$ cat config.mk
export PLATFORM = asap7
export DESIGN_NAME = accum_drain_requant
export DESIGN_NICKNAME = d
export VERILOG_FILES = /design/src/rtl/accum_drain_requant.sv
export SDC_FILE = /design/constraint.sdc
export NUM_CORES = 2
export LEC_CHECK = 0
export BUFFER_PORTS_ARGS = -buffer_cell BUFx4_ASAP7_75t_R
export CORE_ASPECT_RATIO = 1.25
export CORE_MARGIN = 1
export CORE_UTILIZATION = 45
export CORNER = TC
export DETAILED_ROUTE_END_ITERATION = 8
export MAX_ROUTING_LAYER = M5
export PLACE_DENSITY_LB_ADDON = 0.15
export SKIP_LAST_GASP = 1
export SYNTH_ARGS = -nofsm -noshare
export SYNTH_HDL_FRONTEND = slang
export SYNTH_SLANG_ARGS = --single-unit
export TNS_END_PERCENT = 30
$ cat constraint.sdc
# times in ps, capacitances in fF
create_clock -name clk -period 1970 [get_ports clk]
set_input_delay 295.5 -clock clk [delete_from_list [all_inputs] [get_ports clk]]
set_output_delay 295.5 -clock clk [all_outputs]
set_load 2 [all_outputs]
$ cat src/rtl/accum_drain_requant.sv
// accum_drain_requant
//   Sits behind the per-picture accumulator. It counts kernel-tap beats and
//   issues the accumulator restart pulse (First_Compute_Complete). When a
//   group finishes, it captures the 32-bit sums, adds the bias, rounds and
//   shifts them, applies an optional ReLU and saturates each lane to a signed
//   WIDTH_OUT value. Results are queued in a small FIFO drained by valid/ready.
//
// Ports
//   clk, rst                 clock; asynchronous active-low reset
//   beat_valid/beat_ready    multiply-beat handshake from upstream
//   First_Compute_Complete   combinational restart pulse on a group's first beat
//   M_Data_in                accumulator lanes, PICTURE_NUM x WIDTH_DATA_ADD, signed
//   tap_num, bias_in,        group config, sampled on the first beat of a group
//   shift_amt, relu_en
//   m_valid/m_ready/m_data   FIFO head toward the output writer
//   group_done               one-cycle pulse when a result enters the FIFO
module accum_drain_requant #(
  parameter int unsigned PICTURE_NUM    = 8,
  parameter int unsigned WIDTH_DATA_ADD = 32,
  parameter int unsigned WIDTH_OUT      = 8,
  parameter int unsigned FIFO_DEPTH     = 4
) (
  input  logic                                  clk,
  input  logic                                  rst,
  input  logic                                  beat_valid,
  output logic                                  beat_ready,
  output logic                                  First_Compute_Complete,
  input  logic [PICTURE_NUM*WIDTH_DATA_ADD-1:0] M_Data_in,
  input  logic [15:0]                           tap_num,
  input  logic [PICTURE_NUM*WIDTH_DATA_ADD-1:0] bias_in,
  input  logic [4:0]                            shift_amt,
  input  logic                                  relu_en,
  output logic                                  m_valid,
  input  logic                                  m_ready,
  output logic [PICTURE_NUM*WIDTH_OUT-1:0]      m_data,
  output logic                                  group_done
);

  localparam int unsigned W   = WIDTH_DATA_ADD;
  localparam int unsigned S1W = W + 1;  // sum + bias
  localparam int unsigned RW  = W + 2;  // sum + bias + rounding constant
  localparam int unsigned PW  = $clog2(FIFO_DEPTH);
  localparam int unsigned CW  = PW + 1;
  localparam int unsigned OW  = CW + 1;
  localparam int unsigned DW  = PICTURE_NUM * WIDTH_OUT;

  localparam logic signed [RW-1:0] OutMax = RW'((1 << (WIDTH_OUT - 1)) - 1);
  localparam logic signed [RW-1:0] OutMin = ~OutMax;
  localparam logic [OW-1:0]        DepthW = OW'(FIFO_DEPTH);

  // Beat counting and group config
  logic [15:0]            cnt_q, cnt_d, tap_q, tap_eff;
  logic [PICTURE_NUM*W-1:0] bias_q;
  logic [4:0]             shift_q;
  logic                   relu_q;
  logic                   accept, first_beat, last_beat;

  // Pipeline
  logic                   pend_q, s1_valid_q, group_done_q;
  logic signed [S1W-1:0]  s1_q [PICTURE_NUM];
  logic [4:0]             s1_shift_q;
  logic                   s1_relu_q;
  logic [DW-1:0]          res;
  logic signed [RW-1:0]   rnd, r;

  // FIFO
  logic [DW-1:0]          mem [FIFO_DEPTH];
  logic [PW-1:0]          rd_q, wr_q;
  logic [CW-1:0]          fcnt_q, fcnt_d;
  logic [DW-1:0]          m_data_q, head_d;
  logic                   push, pop;
  logic [OW-1:0]          occ;

  assign tap_eff    = (tap_num == 16'd0) ? 16'd1 : tap_num;
  assign accept     = beat_valid && beat_ready;
  assign first_beat = accept && (cnt_q == 16'd0);
  assign last_beat  = accept && ((cnt_q == 16'd0) ? (tap_eff == 16'd1)
                                                  : (cnt_q == tap_q - 16'd1));
  assign cnt_d      = last_beat ? 16'd0 : cnt_q + 16'd1;

  assign First_Compute_Complete = first_beat;

  // Every accepted beat or in-flight result reserves a FIFO slot.
  assign occ        = OW'(fcnt_q) + OW'(pend_q) + OW'(s1_valid_q);
  assign beat_ready = occ < DepthW;

  always_ff @(posedge clk or negedge rst) begin
    if (!rst) begin
      cnt_q   <= '0;
      tap_q   <= 16'd1;
      bias_q  <= '0;
      shift_q <= '0;
      relu_q  <= 1'b0;
    end else begin
      if (accept) cnt_q <= cnt_d;
      if (first_beat) begin
        tap_q   <= tap_eff;
        bias_q  <= bias_in;
        shift_q <= shift_amt;
        relu_q  <= relu_en;
      end
    end
  end

  // Stage 1: the accumulator holds the full sum the cycle after the last beat.
  always_ff @(posedge clk or negedge rst) begin
    if (!rst) begin
      pend_q       <= 1'b0;
      s1_valid_q   <= 1'b0;
      group_done_q <= 1'b0;
      s1_shift_q   <= '0;
      s1_relu_q    <= 1'b0;
      for (int i = 0; i < PICTURE_NUM; i++) s1_q[i] <= '0;
    end else begin
      pend_q       <= last_beat;
      s1_valid_q   <= pend_q;
      group_done_q <= s1_valid_q;
      if (pend_q) begin
        // shift/relu travel with the data so a new group may relatch config
        s1_shift_q <= shift_q;
        s1_relu_q  <= relu_q;
        for (int i = 0; i < PICTURE_NUM; i++) begin
          s1_q[i] <= {M_Data_in[i*W+W-1], M_Data_in[i*W +: W]}
                   + {bias_q[i*W+W-1], bias_q[i*W +: W]};
        end
      end
    end
  end

  // Stage 2: round half up, arithmetic shift, ReLU, saturate.
  always_comb begin
    res = '0;
    rnd = '0;
    r   = '0;
    for (int i = 0; i < PICTURE_NUM; i++) begin
      rnd = '0;
      if (s1_shift_q != 5'd0) rnd = {{(RW-1){1'b0}}, 1'b1} << (s1_shift_q - 5'd1);
      r = ($signed({s1_q[i][S1W-1], s1_q[i]}) + rnd) >>> s1_shift_q;
      if (s1_relu_q && (r < 0)) r = '0;
      if (r > OutMax) begin
        res[i*WIDTH_OUT +: WIDTH_OUT] = OutMax[WIDTH_OUT-1:0];
      end else if (r < OutMin) begin
        res[i*WIDTH_OUT +: WIDTH_OUT] = OutMin[WIDTH_OUT-1:0];
      end else begin
        res[i*WIDTH_OUT +: WIDTH_OUT] = r[WIDTH_OUT-1:0];
      end
    end
  end

  // Output FIFO. beat_ready throttling guarantees a free slot on every push.
  assign push    = s1_valid_q;
  assign m_valid = (fcnt_q != '0);
  assign pop     = m_valid && m_ready;
  assign fcnt_d  = fcnt_q + CW'(push) - CW'(pop);

  // Registered head: next head is the incoming word when it lands in an
  // otherwise empty FIFO; an empty FIFO keeps the last word shown.
  always_comb begin
    head_d = m_data_q;
    if (fcnt_d != '0) begin
      if ((fcnt_q - CW'(pop)) == '0) head_d = res;
      else                           head_d = mem[rd_q + PW'(pop)];
    end
  end

  always_ff @(posedge clk) begin
    if (push) mem[wr_q] <= res;
  end

  always_ff @(posedge clk or negedge rst) begin
    if (!rst) begin
      rd_q     <= '0;
      wr_q     <= '0;
      fcnt_q   <= '0;
      m_data_q <= '0;
    end else begin
      if (push) wr_q <= wr_q + PW'(1);
      if (pop)  rd_q <= rd_q + PW'(1);
      fcnt_q   <= fcnt_d;
      m_data_q <= head_d;
    end
  end

  assign m_data     = m_data_q;
  assign group_done = group_done_q;

endmodule
==> reports/results.txt <==
The residual DRC count came out at 0. The logs give 33.5 mm for the placed wire-length estimate after detailed placement and 0.00332 mm² for the area of the die. Synthesis handed over a netlist of 11300 instances. The share of the synthesized area in the top cell type works out to 0.174. The critical path contains buffers and inverters numbering 2 combined. Clock-pin slew was measured on the worst setup and hold paths at 21 ps. After the last flow step, the layout net total stands at 12600. The commonest cells after synthesis are AND2x2_ASAP7_75t_R, AO21x1_ASAP7_75t_R, NAND2x1_ASAP7_75t_R, INVx1_ASAP7_75t_R, OA21x2_ASAP7_75t_R.

The synthesized netlist contains 55 unique library cells. The layout has 16100 filler cells. CTS built an H-tree with a depth of 2.

The logs give 1314 ps for the data arrival at the endpoint of the critical path and 111 ps for the latest clock arrival within the worst-skew pair. Among all flip-flop cells after synthesis, the most frequent one is DFFASRHQNx1_ASAP7_75t_R. The run gives 0.451 as the initial cell density of the core. The tools report the placement-stage worst setup slack as 710 ps. Achievable clock frequency: 809 MHz. Entering global routing, the biggest net connects 119 pins.

The first detailed-routing pass ran for 6 iterations. The fraction of the cycle the final worst path needs is 0.628. The critical path goes through BUFx3 > NAND2x2 > OR4x1 > BUFx3 > OR2x2 > MAJx2 > NAND2x1 > OA211x2 > OA211x2 > OA21x2 > OAI21x1 > AOI211x1 > OAI21x1 > NAND2x1 > OA21x2 > OA211x2 > OR2x2 > OR5x1 > OR4x1 > OA21x2 > AOI221x1.

The tools report the combinational group share of total power as 0.338. The endpoint class of the critical path is a flip-flop. The most common cell in the synthesized netlist is AND2x2_ASAP7_75t_R. The global-route usage over all layers was 0.196. In this run the power density over the cells is 1010 mW/mm². The maximum fanout count along the critical path is 38. The cell chosen for the clock root was BUFx16f_ASAP7_75t_R. The via count of the first global-routing pass came out at 97600. The post-synthesis cell type with the largest combined area was DFFASRHQNx1_ASAP7_75t_R. Summed over all failing endpoints, the final setup total negative slack is 0 ps. For the pin with the worst max-slew slack, the measured transition is 350 ps. Number of standard cells in the layout, taps in and fillers out: 12600.

The final worst hold slack was 51.7 ps; the detailed-route via count was 112000. Number of register bits inferred by synthesis: 894. The completed layout was analyzed and its total power is 1.51 mW. Setup repair after global routing left no endpoint under its margin.

The sequential share of power is 0.312, and the final wirelength is 43.4 mm. The final reports fail on slew limit. The tools report the detailed-routing wirelength on M2 as 16.0 mm. The floorplan step defined a core boundary enclosing 0.00309 mm².

The flow ran to the end, but the final reports show violations. Across all setup checks in the final design, the least slack found is 734 ps. The switching fraction of total power is 0.343, and the via density per instance is 8.89. The initialized floorplan defines 230 standard-cell rows.

Mean instance size in the synthesized netlist: 0.123 µm². TritonCTS built the clock tree. The detail route stage leaves a number of antenna-violating nets equal to 0.

The final setup skew is 18.9 ps. For this run the aggregate overflow at the end of global routing stands at 0. The logs give 606 for the number of top-level pins and 0 for the quantity of hold-fixing buffers added after cts. The routability congestion estimate was 0.746; the part of the power in the clock network was 0.350.

In the post-synthesis netlist, the biggest area contributors are DFFASRHQNx1_ASAP7_75t_R, XNOR2x2_ASAP7_75t_R, AND2x2_ASAP7_75t_R. Once the clock tree was built, the setup fixing pass inserted 0 buffers. The tools report the cell total after placement as 12500. The total number of yosys warnings was 1. The run gives 20.2 mm as the M3 wire length. Summing every instance area after synthesis gives 0.00139 mm².

The count of final setup violators was 0. The post-synthesis sequential area ratio is 0.227, and the cell leakage power is 1540 nW. For this design the total switching power over the nets is 0.517 mW. The number of input and output port buffers inserted came out at 605.

The run gives -0.0939 as the headroom to the max-slew limit. The family with the most delay on the worst path is compound AO/OA/AOI/OAI gates. The run gives 2856 as the violation count after the first detailed-route iteration. The max-cap violation count was 0; the average wire per cell in the routed design was 3.44 µm. In this design, the stage delay of the slowest critical-path cell is 109 ps. The logs give 0 for the total of cells resized after clock tree synthesis and 5.45 mm for the wire length on M4. The maximum clock path buffer count came out at 3. For the worst setup path, the data required time is 2048 ps. The kind of critical path was reg2reg.

The routed design could run at a clock period as short as 1236 ps. The antenna cell count came out at 0. The sink count of the clock tree was 894; the chip height was 64.2 µm.

TritonCTS created 53 clock buffers. Cell internal power was estimated by the tool at 0.990 mW. The async set or reset register ratio after synthesis is 0.714.

The slowest stage of the critical path belongs to the cell DFFASRHQNx1_ASAP7_75t_R. Share of final-layout standard cells stronger than drive strength 1: 0.423. The tools report the element type at the critical path start as a flip-flop.

The first global-routing pass estimated 61.7 mm of wire. For the number of endpoints with negative hold slack in the final report, the log shows 0. Path type of the worst min-delay path: reg2reg. The area growth from synthesis to layout is 6.95%. The worst supply voltage drop on vdd came out at 0.00146 V.

Measured along the x axis, the die boundary spans 51.8 µm. Final max-slew violation count: 70.
cell usage in the layout, fill, tap and decap left out, drive strengths merged, types with 251 or more instances in the layout:
cell / Yosys / layout
AND2: 1105 / 1105
AO21: 1083 / 1083
NAND2: 858 / 858
BUF: 750 / 813
INV: 792 / 812
OA21: 783 / 783
DFFASRHQN: 638 / 638
TIEHI: 1 / 638
XNOR2: 607 / 607
OR3: 458 / 458
OA211: 451 / 451
OR2: 372 / 372
MAJ: 370 / 370
AND3: 353 / 353
NOR2: 334 / 334
OAI21: 271 / 271
AOI21: 265 / 265
DFFHQN: 256 / 256
XOR2: 251 / 251
final timing paths:
kind	start	endpoint	slack (ps)	cells after the start
max	s1_shift_q[0]$_DFFE_PN0P_	m_data[38]$_DFFE_PN0P_	734	21
min	mem[2][36]$_DFFE_PP_	mem[2][36]$_DFFE_PP_	52	1
max reg2reg	s1_shift_q[0]$_DFFE_PN0P_	m_data[38]$_DFFE_PN0P_	734	21
min reg2reg	mem[2][36]$_DFFE_PP_	mem[2][36]$_DFFE_PP_	52	1
max in group asynchronous	rst	tap_q[0]$_DFFE_PN1P_	1500	3
min in group asynchronous	rst	m_data[39]$_DFFE_PN0P_	194	1
kinds of logic after synthesis:
family / after synthesis / share of synthesized area
xor+xnor: 858 / 0.0988
flops: 894 / 0.227
buf+inv: 1542 / 0.0648
compound gates: 3747 / 0.317
other cells: 1 / 0.0000314
fa+ha+maj: 415 / 0.0414
simple gates: 3860 / 0.251
per-layer routing:
layer	share of wire	GRT usage	vias up
M7	0	-	-
M6	0	-	0
M5	0.039	0.0363	0
M4	0.13	0.0554	850
M3	0.47	0.296	7731
M2	0.37	0.349	63000
M1	-	-	40600
power by group through the flow:
| stage | Sequential (mW) | Clock (mW) | Combinational (mW) |
|---|---|---|---|
| after floorplan | 0.473 | 0 | 0.397 |
| after global placement | 0.482 | 0 | 0.509 |
| after detailed placement | 0.482 | 0 | 0.512 |
| after CTS | 0.470 | 0.533 | 0.513 |
| after global routing | 0.471 | 0.550 | 0.535 |
| final | 0.470 | 0.529 | 0.510 |
area by class of cell:
type,count,area (µm²),share of cell area
Clock buffer,71,26.0,0.0175
Clock inverter,28,4.86,0.00326
Inverter,792,35.0,0.0235
Multi-Input combinational cell,8880,986,0.662
Sequential cell,894,317,0.212
Tap cell,576,16.8,0.0113
Tie cell,638,27.9,0.0187
Timing Repair Buffer,742,76.5,0.0513
stage by stage:
step | cell area [µm²] | util
after global routing | 1490 | 0.482
final | 1490 | 0.482
after detailed placement | 1460 | 0.472
after floorplan | 1420 | -
after CTS | 1490 | 0.482
after global placement | 1460 | 0.472
registers in the layout (all words and copies together) (netlist names):
name and count:
s1_q 264, bias_q 256, mem 256, m_data 64
cnt_q 16, tap_q 16, s1_shift_q 5, shift_q 5
fcnt_q 3, rd_q 2, wr_q 2, group_done 1
pend_q 1, push 1, relu_q 1, s1_relu_q 1
(Power assumes the default switching activity.)
